## src/rtl/add_pkg.sv

```systemverilog
// Shared types and helpers for the chunked sequential adder.
package add_pkg;

    typedef enum logic [1:0] {
        IDLE = 2'd0,
        RUN  = 2'd1,
        DONE = 2'd2
    } state_e;

    // Chunk counter width: enough bits to index every chunk, never less than one.
    function automatic int cnt_width(input int nchunk);
        return (nchunk > 1) ? $clog2(nchunk) : 1;
    endfunction

endpackage

```

## src/rtl/add_chunk.sv

```systemverilog
// Combinational CHUNK-bit ripple-carry adder made of 1-bit full adders.
module add_chunk #(
    parameter int CHUNK = 8
) (
    input  logic [CHUNK-1:0] a,
    input  logic [CHUNK-1:0] b,
    input  logic             cin,
    output logic [CHUNK-1:0] s,
    output logic             cout
);

    // carry[i] feeds bit i; carry[CHUNK] leaves the chunk
    logic [CHUNK:0] carry;

    assign carry[0] = cin;
    assign cout     = carry[CHUNK];

    generate
        for (genvar gi = 0; gi < CHUNK; gi++) begin : g_bit
            full_adder u_fa (
                .a    (a[gi]),
                .b    (b[gi]),
                .cin  (carry[gi]),
                .s    (s[gi]),
                .cout (carry[gi+1])
            );
        end
    endgenerate

endmodule

```

## src/rtl/full_adder.sv

```systemverilog
// 1-bit full adder, the building block of the chunk ripple adder.
module full_adder (
    input  logic a,
    input  logic b,
    input  logic cin,
    output logic s,
    output logic cout
);

    assign s    = a ^ b ^ cin;
    assign cout = (a & b) | (cin & (a ^ b));

endmodule

```

## src/rtl/add_seq.sv

```systemverilog
// Multi-cycle WIDTH-bit adder: one CHUNK-bit slice per clock with the carry
// held in a register between slices. Valid/ready on both operand and result
// sides; operations never overlap.
// Optional feature: define ADD_SUB_EN to add the sub port (a - b when sub=1).
module add_seq
    import add_pkg::*;
#(
    parameter int WIDTH = 32,
    parameter int CHUNK = 8
) (
    input  logic             clk,
    input  logic             rst,
    input  logic             in_valid,
    output logic             in_ready,
    input  logic [WIDTH-1:0] a,
    input  logic [WIDTH-1:0] b,
    input  logic             cin,
`ifdef ADD_SUB_EN
    input  logic             sub,
`endif
    output logic             out_valid,
    input  logic             out_ready,
    output logic [WIDTH-1:0] sum,
    output logic             cout,
    output logic             ovf
);

    localparam int NCHUNK = WIDTH / CHUNK;
    localparam int CW     = cnt_width(NCHUNK);
    localparam logic [CW-1:0] LAST_IDX = CW'(NCHUNK - 1);

    generate
        if (WIDTH % CHUNK != 0) begin : g_bad_width
            $error("add_seq: WIDTH must be a multiple of CHUNK");
        end
    endgenerate

    state_e           state_q, state_d;
    logic [WIDTH-1:0] a_q, a_d;
    logic [WIDTH-1:0] b_q, b_d;       // holds b_eff (already inverted for subtract)
    logic [WIDTH-1:0] sum_q, sum_d;
    logic [CW-1:0]    idx_q, idx_d;
    logic             carry_q, carry_d;
    logic             ovf_q, ovf_d;

    logic [WIDTH-1:0] b_eff;
    logic             cin_eff;
    logic [CHUNK-1:0] chunk_a, chunk_b, chunk_s;
    logic             chunk_co;
    logic             accept;
    logic             last_chunk;

`ifdef ADD_SUB_EN
    assign b_eff   = sub ? ~b : b;
    assign cin_eff = sub ? 1'b1 : cin;
`else
    assign b_eff   = b;
    assign cin_eff = cin;
`endif

    assign chunk_a    = a_q[int'(idx_q) * CHUNK +: CHUNK];
    assign chunk_b    = b_q[int'(idx_q) * CHUNK +: CHUNK];
    assign accept     = in_valid && in_ready;
    assign last_chunk = (idx_q == LAST_IDX);

    add_chunk #(.CHUNK(CHUNK)) u_chunk (
        .a    (chunk_a),
        .b    (chunk_b),
        .cin  (carry_q),
        .s    (chunk_s),
        .cout (chunk_co)
    );

    // FSM state register
    always_ff @(posedge clk) begin
        if (rst) state_q <= IDLE;
        else     state_q <= state_d;
    end

    // FSM next-state logic
    always_comb begin
        state_d = state_q;
        case (state_q)
            IDLE:    if (in_valid) state_d = RUN;
            RUN:     if (last_chunk) state_d = DONE;
            DONE:    if (out_ready) state_d = IDLE;
            default: state_d = IDLE;
        endcase
    end

    // FSM outputs: handshake flags decoded from state only
    always_comb begin
        in_ready  = (state_q == IDLE);
        out_valid = (state_q == DONE);
    end

    // Datapath next-state: latch operands on accept, add one slice per RUN cycle
    always_comb begin
        a_d     = a_q;
        b_d     = b_q;
        sum_d   = sum_q;
        idx_d   = idx_q;
        carry_d = carry_q;
        ovf_d   = ovf_q;
        if (accept) begin
            a_d     = a;
            b_d     = b_eff;
            carry_d = cin_eff;
            idx_d   = '0;
        end else if (state_q == RUN) begin
            sum_d[int'(idx_q) * CHUNK +: CHUNK] = chunk_s;
            carry_d = chunk_co;
            if (last_chunk) begin
                idx_d = '0;
                ovf_d = (a_q[WIDTH-1] == b_q[WIDTH-1]) && (chunk_s[CHUNK-1] != a_q[WIDTH-1]);
            end else begin
                idx_d = idx_q + 1'b1;
            end
        end
    end

    // Datapath registers
    always_ff @(posedge clk) begin
        if (rst) begin
            a_q     <= '0;
            b_q     <= '0;
            sum_q   <= '0;
            idx_q   <= '0;
            carry_q <= 1'b0;
            ovf_q   <= 1'b0;
        end else begin
            a_q     <= a_d;
            b_q     <= b_d;
            sum_q   <= sum_d;
            idx_q   <= idx_d;
            carry_q <= carry_d;
            ovf_q   <= ovf_d;
        end
    end

    // The final carry stays in the carry register until the next acceptance.
    assign sum  = sum_q;
    assign cout = carry_q;
    assign ovf  = ovf_q;

endmodule

```

## config.mk

```make
export PLATFORM = asap7
export DESIGN_NAME = add_seq
export DESIGN_NICKNAME = d
export VERILOG_FILES = /design/src/rtl/add_pkg.sv /design/src/rtl/add_chunk.sv /design/src/rtl/full_adder.sv /design/src/rtl/add_seq.sv
export SDC_FILE = /design/constraint.sdc
export NUM_CORES = 1
export LEC_CHECK = 0
export BUFFER_PORTS_ARGS = -buffer_cell BUFx2_ASAP7_75t_R
export CAP_MARGIN = 20
export CELL_PAD_IN_SITES_DETAIL_PLACEMENT = 1
export CELL_PAD_IN_SITES_GLOBAL_PLACEMENT = 2
export CORE_MARGIN = 2
export CORE_UTILIZATION = 39
export CORNER = BC
export DETAILED_ROUTE_END_ITERATION = 8
export GPL_ROUTABILITY_DRIVEN = 1
export GPL_TIMING_DRIVEN = 0
export PLACE_DENSITY_LB_ADDON = 0.1
export SLEW_MARGIN = 0
export SYNTH_ARGS = -nofsm -noshare
export SYNTH_HDL_FRONTEND = slang
export SYNTH_SLANG_ARGS = --single-unit
```

## constraint.sdc

```tcl
# times in ps, capacitances in fF
create_clock -name clk -period 960 [get_ports clk]
set_input_delay 48 -clock clk [delete_from_list [all_inputs] [get_ports clk]]
set_output_delay 48 -clock clk [all_outputs]
set_load 0.5 [all_outputs]
```

Word level (Yosys, flattened, before mapping). Index checks and enable logic that the tools add are counted.

Shifts and indexed selects: 4. Bitwise logic cells: 41. Add/subtract/negate cells: 2. Reduce and logical (&&, ||, !) cells: 8. Divide/modulo/power cells: 0. $mul: 0. $lt $le $gt $ge: 0. Multiplexer cells: 8. Equal/unequal tests: 8.

Operator list (number): 32-bit by 6-bit variable part select with 8-bit output (2); 5-bit negator with 33-bit output (1); 8-bit by 33-bit variable shift with 32-bit output (first input constant) (1); 8-bit by 33-bit variable part select with 32-bit output (1); 32-bit bitwise mux (1); 1-bit AND (16); 1-bit bitwise XOR (16); 2-bit two-way mux (4); 1-bit OR (8); 2-bit one-hot mux with 3 select lines (1); 3-bit AND reduction (2); 2-bit equality test (second input constant) (2); 2-bit inequality test (second input constant) (2); 2-bit by 1-bit adder with 2-bit output (second input constant) (1); 2-bit by 1-bit equality test with 1-bit output (second input constant) (1); 1-bit logical AND (2); 2-bit logical NOT (1); 1-bit two-way mux (2); 2-bit by 1-bit inequality test with 1-bit output (second input constant) (1); 2-bit AND reduction (1); 2-bit nonzero test (1); 2-bit OR reduction (1); 1-bit equality test (1); 1-bit inequality test (1); 1-bit NOT (1).

Memories: 0. Logic and storage cells: 78. Bits in writable memories: 0. Input port bits: 69. Output and inout port bits: 36. Latch bits: 0. Bits in registers: 102. ROM bits: 0.

Longest topological paths before layout. Gate-level depths: netlist (run 1).

Word-level depth: 20. Depth in mapped cells: 23. Depth with buffers taken out: 22.

Hierarchy. From an unflattened synthesis (run 1), not the netlist that was laid out.

Cell total of the unflattened synthesis: 558. Area, all modules: 70.684 um^2.

Modules (own cells, without submodules): add_seq (cells an instance 534, seq. area each 29.743 um^2, area an instance 67.884 um^2, times used 1); full_adder (cells an instance 3, seq. area each 0.000 um^2, area an instance 0.350 um^2, times used 8).

Least setup slack after synthesis (run 1). No wires, ideal clock.

Path type: flip-flop to flip-flop. From: reg idx_q[1]. To: reg ovf_q, in the netlist ovf. Cell stages (with the launch flop): 24. Path buffers: 2. Clock period less this slack: 475.0 ps. Setup slack: 485.0 ps. Arrival: 464.9 ps. Data required time: 949.9 ps. Library setup time: 10.1 ps. Path through: DFFHQNx1 BUFx2 BUFx2 OA211x2 INVx1 OA21x2 FAx1 FAx1 INVx1 FAx1 INVx1 FAx1 INVx1 FAx1 INVx1 FAx1 INVx1 FAx1 INVx1 FAx1 INVx1 AND3x1 OR3x1 OA211x2.

Longest elaborated chain between the ends: 19. Elaborated cells between the ends (all ways): 36. Classes of those cells: 2 x eq/ne; 2 x shift; 30 x bitwise; 2 x reduce/logical.

RTL lines: start, declared (line add_seq.sv:42) `logic [CW-1:0] idx_q, idx_d;`; start signal, assigned (line add_seq.sv:135) `idx_q <= idx_d;`; 32-bit by 6-bit variable part select with 8-bit output, on equally long branches (line add_seq.sv:61, add_seq.sv:62); 1-bit bitwise XOR (line full_adder.sv:11) `assign cout = (a & b) | (cin & (a ^ b));`; 1-bit AND (line full_adder.sv:11); 1-bit OR (line full_adder.sv:11); 1-bit AND (line full_adder.sv:11); 1-bit OR (line full_adder.sv:11); 1-bit AND (line full_adder.sv:11); 1-bit OR (line full_adder.sv:11); [... 3 more ...]; 1-bit OR (line full_adder.sv:11); 1-bit AND (line full_adder.sv:11); 1-bit OR (line full_adder.sv:11); 1-bit AND (line full_adder.sv:11); 1-bit OR (line full_adder.sv:11); 1-bit bitwise XOR (line full_adder.sv:10) `assign s = a ^ b ^ cin;`; 1-bit inequality test (line add_seq.sv:115) `ovf_d = (a_q[WIDTH-1] == b_q[WIDTH-1]) && (chunk_s[CHUNK-1] != a_q[WIDTH-1]);`; 1-bit logical AND (line add_seq.sv:115); end signal, assigned (line add_seq.sv:137) `ovf_q <= ovf_d;`; end, declared (line add_seq.sv:44) `logic ovf_q, ovf_d;`.

Parallel ways exist; a longest one is shown, timed or not. A chain may end at the register's enable or synchronous reset.

Worst setup path after layout (run 1). Ends and elaborated chain as after synthesis.

==> impl_metrics.yaml, run 1 <==
clocking:
  clockRootBuffer: "BUFx4"
  clk_latency_ps: 50
  cts_inserted_buffers: 9
  cts_resized: 0
  cts_hold_buffers: 0
  cts.sinks: 102
  htreeDepth: 3
  clk_pin_slew_ps: 22
  cts_buffer_depth: 2
  tritoncts: "done"
  postCtsSetupBuffers: 0
logic_synthesis:
  syn-num-nets: 618
  synth_area_um2: 69.23
  synth_flop_cell: "DFFHQNx1"
  synthArstFlopShare_pct: 0
  yosysSeqAreaShare_pct: 42.97
  netlist_instances: 541
  yosys.cell_count.top_type: "OA211x2"
  syn_avg_cell_area_um2: 0.1280
  yosys-top-cells-area: "DFFHQNx1 (43%), OA211x2 (19%), NAND2x1 (10%), INVx1 (5.1%), AO21x1 (3.8%)"
  synth_top_area_share_pct: 42.97
  synth_warnings: 1
  ys_ff_latch: 102
  synth_common_cells: "OA211x2 (112), DFFHQNx1 (102), NAND2x1 (82)"
  yosysUniqueCellTypes: 25
  yosys.area.top_type: "DFFHQNx1"
route:
  drc_errors: 0
  dr.pass1.iters: 4
  ant_nets: 0
  via_per_inst: 6.603
  via_count: 4985
  drt_iter0_markers: 90
  routed_wl_um: 1781
  routedWlPerCell_um: 2.359
grt:
  grt_max_degree: 16
  grt_pass1_wl_um: 2689
  grt_overflow: 0
  globalRoutem4Util_pct: 3.002
  track_usage_pct: 7.159
  busiest_layer: "M2"
  m2_usage_pct: 15.33
  grtUsagem3_pct: 14.11
  grt_pass1_vias: 4966
worst_setup_path:
  path_max_fanout: 10
  cp_data_required_time_ps: 1004
  cp-start-kind: "register"
  arrival_ps: 557
  end_kind: "register"
  critical_path_class: "reg2reg"
finish:
  final_nets: 732
  syn_to_final_growth_pct: 17.97
  drive_gt1_share_pct: 48.71
  regArea_um2: 29.74
  diodes: 0
  fill_cells: 1202
  multi_input_area_um2: 31.99
die:
  rows: 48
  ioPinCount: 105
  initial_core_util_pct: 40.37
  die_w_um: 17.32
  die_h_um: 17.32
  die-area_um2: 300.1
  coreArea_um2: 171.5
power:
  comb_power_share_pct: 21.4
  p_seq_share_pct: 48.8
  switching_share_pct: 27.13
  clkPwrFrac_pct: 29.8
  power_density_nw_per_um2: 4521
  ir_drop_mv: 1.096
  internal-power_mw: 0.2690
  p_leak_nw: 53.52
  p_sw_mw: 0.1001
timing:
  max_freq_mhz: 1952
  layout_worst_path_cycle_share_pct: 53.36
  holdWs_ps: 6.512
  fin_worst_skew_ps: 3.567
  grt_setup_unrepaired: "no"
  period_minus_slack_ps: 512.2
  max_slew_margin_pct: 70.77
  setup_violations: 0
  slew_violations: 0
  tightest_slew_ps: 93.54
  setup_tns_ps: 0
  final_hold_viol_count: 0
outcome:
  status: "finished clean"
placed_design:
  io_buffers: 103
  dpl.hpwl_um: 1419
  gp_congestion: 0.5807
worst_hold_path:
  hold_class: "in2reg"
run:
  cap_violations: 0
==> per-stage QoR <==
stage                     instance area, um^2  power [mW]  utilization (%)  instances  setup slack [ps]
after detailed placement                79.53      0.2660            46.39        740             439.6
after floorplan                         69.23      0.2464                -        541             485.0
final                                   81.66      0.3692            47.63        755             447.8
after CTS                               81.66      0.3710            47.63        755             443.7
after global placement                  79.53      0.2655            46.39        740             445.1
after global routing                    81.66      0.3798            47.63        755             423.0
==> final cells by class <==
class,instances,area share (%)
tap,96,3.428
timing repair buffer,103,9.195
multi-input combinational,312,39.17
sequential,102,36.42
buffer,44,4.660
clock buffer,14,2.517
clock inverter,1,0.08927
inverter,83,4.517
==> cells by family after synthesis <==
logic type               share of synthesized area (%)
AO/OA/AOI/OAI                                    24.41
XOR/XNOR                                        0.2317
flip-flops                                       42.97
adder cells (fa/ha/maj)                          2.359
AND/OR/NAND/NOR                                  19.21
buffers and inverters                            10.83
==> per-layer routing <==
metal	routed length [um]	part of all wire [%]
M6	0	0
M2	734	41
M4	129	7.2
M3	834	47
M5	83	4.7
M7	0	0
==> state kept, by name (all words and copies together) (netlist names) <==
signal / count
ovf: 1
cout: 1
state_q: 2
a_q: 32
idx_q: 2
sum: 32
b_q: 32
==> layout by cell type, fill, tap and decap left out, types with 5 or more instances in the layout <==
cell type | synthesis | final
BUFx3 | 8 | 8
NAND2x1 | 82 | 82
OA21x2 | 7 | 7
AND2x2 | 5 | 5
OA211x2 | 112 | 112
DFFHQNx1 | 102 | 102
BUFx2 | 29 | 134
BUFx6f | 6 | 6
AO21x1 | 30 | 30
FAx1 | 8 | 8
OR2x2 | 30 | 30
INVx1 | 81 | 81
BUFx4 | 0 | 9
AND3x1 | 7 | 7
NOR2x1 | 17 | 17
==> critical path: stages, from the launching register on <==
cell and delay [ps]:
DFFHQNx1 50, BUFx2 30, BUFx2 31, OA211x2 29
INVx1 7, OA21x2 18, FAx1 18, FAx1 21
INVx1 12, FAx1 17, INVx1 12, FAx1 17
INVx1 12, FAx1 16, INVx1 12, FAx1 17
INVx1 12, FAx1 16, INVx1 13, FAx1 62
INVx1 28, AND3x1 20, OR3x1 12, OA211x2 19
==> path summary, 6_finish.rpt <==
path,cells past startpoint,from,endpoint,slack [ps]
worst max-delay path,23,idx_q[1],ovf,448
worst max register to register,23,idx_q[1],ovf,448
worst min register to register,2,sum[8],sum[8],51
worst min-delay path,2,rst,cout,7
==> power by group through the flow <==
stage | registers, mW | logic, mW | clock network, mW
floorplan | 0.186 | 0.0607 | 0
global placement | 0.187 | 0.0789 | 0
detailed placement | 0.187 | 0.0794 | 0
CTS | 0.180 | 0.0796 | 0.111
global route | 0.181 | 0.0830 | 0.116
finish | 0.180 | 0.0789 | 0.110
Note: power is estimated with default switching activity, not from simulation.
==> run 2, diff against run 1 <==
--- a/config.mk
+++ b/config.mk
@@ -10,7 +10,7 @@
 export CELL_PAD_IN_SITES_DETAIL_PLACEMENT = 1
 export CELL_PAD_IN_SITES_GLOBAL_PLACEMENT = 2
 export CORE_MARGIN = 2
-export CORE_UTILIZATION = 39
+export CORE_UTILIZATION = 36
 export CORNER = BC
 export DETAILED_ROUTE_END_ITERATION = 8
 export GPL_ROUTABILITY_DRIVEN = 1
==> constraint.sdc (replaced) <==
# times in ps, capacitances in fF
create_clock -name clk -period 520 [get_ports clk]
set_input_delay 26 -clock clk [delete_from_list [all_inputs] [get_ports clk]]
set_output_delay 26 -clock clk [all_outputs]
set_load 0.5 [all_outputs]
==> run 2 against run 1 <==
Cell area grew 5.9%. Register-to-register slack lost 410 ps. Cell count grew 9.9%. Critical path depth grew 1. Clock power grew 57%. Setup slack lost 410 ps. Largest power group unchanged. Sequential share of layout area shrank 2.0 points. Count of clock-buffer cells in the layout is the same. Global-route usage shrank 0.17 points. Die area grew 6.4%.
==> impl_metrics.yaml, run 2 (synthesis gave the netlist of run 1 again) <==
outcome:
  status: "finished clean"
placed_design:
  dpl.hpwl_um: 1432
  place_area_um2: 79.65
  gp_congestion: 0.5736
  io_buffers: 103
clocking:
  tritoncts: "done"
  clockRootBuffer: "BUFx4"
  cts.sinks: 102
  htreeDepth: 3
  cts_buffer_depth: 2
  clk_latency_ps: 50
  clk_pin_slew_ps: 23
  cts_resized: 0
  cts_inserted_buffers: 9
timing:
  max_freq_mhz: 2057
  layout_worst_path_cycle_share_pct: 93.48
  grt_setup_unrepaired: "no"
  final_hold_viol_count: 0
  tightest_slew_ps: 79.31
  period_minus_slack_ps: 486.1
  slew_violations: 0
  max_slew_margin_pct: 75.22
  fin_worst_skew_ps: 4.126
  setup_violations: 0
  setup_tns_ps: 0
worst_setup_path:
  cp-start-kind: "register"
  cp_slowest_stage_delay_ps: 52
  critical_path_class: "reg2reg"
  arrival_ps: 531
  path_max_fanout: 10
  r2r-end: "ovf"
  cp_slowest_cell: "DFFHQNx1"
  end_kind: "register"
  reg2reg_depth: 24
  cp_common_cell: "FAx1"
  r2r_slack_ps: 34
  path_cells: "BUFx2 > BUFx2 > AND2x2 > AO21x1 > OA21x2 > FAx1 > FAx1 > INVx1 > FAx1 > INVx1 > FAx1 > INVx1 > FAx1 > INVx1 > FAx1 > INVx1 > FAx1 > INVx1 > FAx1 > BUFx3 > INVx1 > AND3x1 > OR3x1 > OA211x2"
  cp_data_required_time_ps: 565
  reg2reg_from: "idx_q[1]"
finish:
  layout_commonest_cell: "BUFx2"
  syn_to_final_growth_pct: 24.96
  final_core_util_pct: 46.53
  final_nets: 802
  drive_gt1_share_pct: 53.70
  mostFrequentLayoutCells: "BUFx2 (201), OA211x2 (112), DFFHQNx1 (102)"
  diodes: 0
  design_area_um2: 86.50
die:
  die_h_um: 17.87
  ioPinCount: 105
  initial_core_util_pct: 37.24
  coreArea_um2: 185.9
  rows: 50
  die-area_um2: 319.2
  die_w_um: 17.87
worst_hold_path:
  hold_class: "in2reg"
  min_to: "cout"
  min_from: "cin"
  hold_depth: 4
grt:
  grt_overflow: 0
  track_usage_pct: 6.988
  grt_pass1_vias: 5209
  grt_max_degree: 16
  grt_pass1_wl_um: 2827
route:
  routed_wl_um: 1832
  via_count: 5274
  routedWlPerCell_um: 2.207
  drc_errors: 0
  via_per_inst: 6.354
  drt_iter0_markers: 104
  dr.pass1.iters: 4
  ant_nets: 0
run:
  cap_violations: 0
power:
  p_leak_nw: 56.16
  ir_drop_mv: 1.731
  power_density_nw_per_um2: 7689
==> run 2: how the worst max path moves through the flow <==
stage	startpoint	end	slack (ps)	cells after the start
6_report	idx_q[1]	ovf	34	24
5_1_grt	idx_q[1]	ovf	9	24
4_1_cts	idx_q[1]	ovf	5	23
3_3_place_gp	idx_q[1]	ovf	4	23
2_1_floorplan	idx_q[1]	ovf	45	23
3_5_place_dp	idx_q[1]	ovf	0.3	23
==> run 2: repair_timing <==
action / in CTS / in global routing
setup buffers: 0 / 2
setup endpoints to repair: 0 / 1
hold buffers: 68 / 0
hold endpoints to repair: 68 / 0
==> run 2: worst max-delay path, delay by kind of cell, from the launching register on <==
kind | cells | cell delay (ps)
adder cells (fa/ha/maj) | 8 | 157
buffers and inverters | 10 | 167
AO/OA/AOI/OAI | 3 | 50
AND/OR/NAND/NOR | 3 | 51
flip-flops | 1 | 52
==> run 2: final cells by class <==
class                   count  area (um^2)
multi-input cells         312        31.99
well taps                 100        2.916
clock buffers              14        1.575
plain buffers              44        3.805
flip-flops and latches    102        29.74
clock inverters             2       0.1458
inverters                  83        3.689
repair buffers            173        12.64
fillers                  1295        99.39
==> run 2: metal layers <==
metal  wire length, um  GRT usage (%)  part of all wire (%)  vias up
M2                 777          15.59                    42     2858
M3                 863          13.67                    47      214
M7                   0              0                     0        -
M5                  78          2.575                   4.3        0
M1                   -              -                     -     2136
M4                 112          2.248                   6.1       66
M6                   0              0                     0        0
==> run 2: per-stage QoR <==
stage               cells  power, mW  worst slack (ps)  hold slack, ps
CTS                   828     0.6666             4.990          0.7855
floorplan             541     0.4548             45.03           31.02
global route          830     0.6850             9.189          0.7700
global placement      744     0.4903             4.083           38.64
detailed placement    744     0.4911            0.3027           38.64
finish                830     0.6651             33.89           3.867
==> run 2: where the power goes <==
part,internal (mW),switching (mW)
registers,0.320,0.0128
logic,0.0837,0.0750
clock network,0.0728,0.100
==> run 3, diff against run 2 <==
--- a/config.mk
+++ b/config.mk
@@ -10,11 +10,13 @@
 export CELL_PAD_IN_SITES_DETAIL_PLACEMENT = 1
 export CELL_PAD_IN_SITES_GLOBAL_PLACEMENT = 2
 export CORE_MARGIN = 2
-export CORE_UTILIZATION = 36
+export CORE_UTILIZATION = 32
 export CORNER = BC
+export CTS_CLUSTER_SIZE = 28
 export DETAILED_ROUTE_END_ITERATION = 8
 export GPL_ROUTABILITY_DRIVEN = 1
 export GPL_TIMING_DRIVEN = 0
+export MAX_ROUTING_LAYER = M5
 export PLACE_DENSITY_LB_ADDON = 0.1
 export SLEW_MARGIN = 0
 export SYNTH_ARGS = -nofsm -noshare
==> constraint.sdc (replaced) <==
# times in ps, capacitances in fF
create_clock -name clk -period 400 [get_ports clk]
set_input_delay 20 -clock clk [delete_from_list [all_inputs] [get_ports clk]]
set_output_delay 20 -clock clk [all_outputs]
set_load 0.5 [all_outputs]
==> run 3 against run 2 <==
Core utilization is 2.2 points lower. Wire length is 8.2% higher. Clock skew is 0.23 ps lower. Setup slack worse by 79 ps. Critical endpoint unchanged. Cell area is 7.4% higher. Highest routed layer unchanged. Critical path type unchanged. The flow now finishes with violations (negative setup slack). Count of clock-buffer cells in the layout stayed put. Via count is 6.2% higher. Worst hold slack worse by 1.5 ps. Flip-flop and latch count stayed put. Global-route usage is 2.1 points higher. Power is 39% higher.
==> impl_metrics.yaml, run 3 (synthesis gave the netlist of run 1 again) <==
outcome:
  status: "finished with violations"
  violations: "negative setup slack"
grt:
  track_usage_pct: 9.083
  grt_overflow: 0
  grt_pass1_vias: 5759
  grt_max_degree: 16
  grt_pass1_wl_um: 3030
route:
  ant_nets: 0
  dr.pass1.iters: 5
  routedWlPerCell_um: 2.184
  drt_iter0_markers: 128
  drc_errors: 0
  via_per_inst: 6.171
  routed_wl_um: 1983
  via_count: 5603
power:
  total_power_mw: 0.9243
  p_leak_nw: 61.53
  power_density_nw_per_um2: 9950
  ir_drop_mv: 3.316
finish:
  diodes: 0
  final_core_util_pct: 44.36
  final_nets: 875
  layout_commonest_cell: "BUFx2"
  mostFrequentLayoutCells: "BUFx2 (261), OA211x2 (112), DFFHQNx1 (100)"
  fill_cells: 1456
  regArea_um2: 29.77
  syn_to_final_growth_pct: 34.18
  drive_gt1_share_pct: 58.23
  multi_input_area_um2: 31.99
placed_design:
  pre_cts_slack_ps: -109.2
  gp_congestion: 0.6037
  io_buffers: 103
  dpl.hpwl_um: 1479
worst_setup_path:
  cp_slowest_cell: "DFFHQNx2"
  cp_slowest_stage_delay_ps: 49
  worst_path_dominant_cell_family: "adder cells"
  r2r_slack_ps: -45
  critical_path_buf_inv_count: 10
  path_cells: "BUFx6f > BUFx12f > OA211x2 > INVx1 > OA21x2 > FAx1 > FAx1 > INVx1 > FAx1 > INVx1 > FAx1 > INVx1 > FAx1 > INVx1 > FAx1 > INVx1 > FAx1 > INVx1 > FAx1 > BUFx3 > AND3x1 > OR3x1 > OA211x2"
  cp-start-kind: "register"
  path_max_fanout: 7
  arrival_ps: 496
  critical_path_class: "reg2reg"
  cp_data_required_time_ps: 451
  end_kind: "register"
  cp_common_cell: "FAx1"
timing:
  tightest_slew_ps: 86.81
  final_hold_viol_count: 0
  setup_violations: 5
  slew_violations: 0
  grt_setup_unrepaired: "yes"
  fin_ws_ps: -45.33
  holdWs_ps: 2.341
  layout_worst_path_cycle_share_pct: 111.3
  fin_worst_skew_ps: 3.897
  max_slew_margin_pct: 72.87
  period_minus_slack_ps: 445.3
  max_freq_mhz: 2246
clocking:
  cts_inserted_buffers: 9
  clk_pin_slew_ps: 21
  tritoncts: "done"
  clockRootBuffer: "BUFx4"
  cts.sinks: 102
  clk_latency_ps: 51
  htreeDepth: 3
  cts_buffer_depth: 2
worst_hold_path:
  hold_class: "in2reg"
die:
  initial_core_util_pct: 33.06
  die-area_um2: 350.0
  coreArea_um2: 209.4
  die_h_um: 18.71
  die_w_um: 18.71
  rows: 53
  ioPinCount: 105
run:
  cap_violations: 0
==> run 3: where the power goes <==
part | internal (mW) | switching (mW)
clock network | 0.131 | 0.132
logic | 0.124 | 0.105
registers | 0.416 | 0.0162
==> run 3: worst paths after layout <==
path	start	endpoint	depth (start not counted)
worst max-delay path	idx_q[1]	ovf	23
worst min-delay path	b[31]	b_q[31]	3
worst max register to register	idx_q[1]	ovf	23
worst min register to register	sum[8]	sum[8]	2
==> run 3: area by class of cell <==
cell class                      count  area share [%]
Buffer                             44           4.505
Clock buffer                       14           2.166
Clock inverter                      1         0.07848
Inverter                           83           3.987
Multi-Input combinational cell    312           34.44
Sequential cell                   102           32.05
Tap cell                          106           3.328
Timing Repair Buffer              246           19.45
==> run 3: metal layers <==
layer,global-route usage (%),vias to the layer above,wire [um]
M4,2.369,67,135
M6,-,0,0
M3,13.58,212,909
M2,15.37,3043,834
M7,-,-,0
M1,-,2281,-
M5,2.736,0,103
==> run 3: what timing repair did <==
action / CTS / global route
hold endpoints to repair: 68 / 1
pin swaps: 6 / 2
setup endpoints to repair: 10 / 9
setup buffers: 9 / 0
hold buffers: 133 / 1
cloned: 1 / 0
gates resized for setup: 9 / 0
==> run 3: through the flow <==
step	setup TNS, ps	cells	area, um^2
3_5_place_dp	-519.6	750	80.09
5_1_grt	-270.0	908	92.89
3_3_place_gp	-511.0	750	80.09
2_1_floorplan	-153.0	541	69.49
4_1_cts	-183.7	908	92.89
6_report	-159.7	908	92.89
==> run 3: worst min-delay path: stages <==
cell	delay (ps)
BUFx2	10
BUFx2	13
OA211x2	21
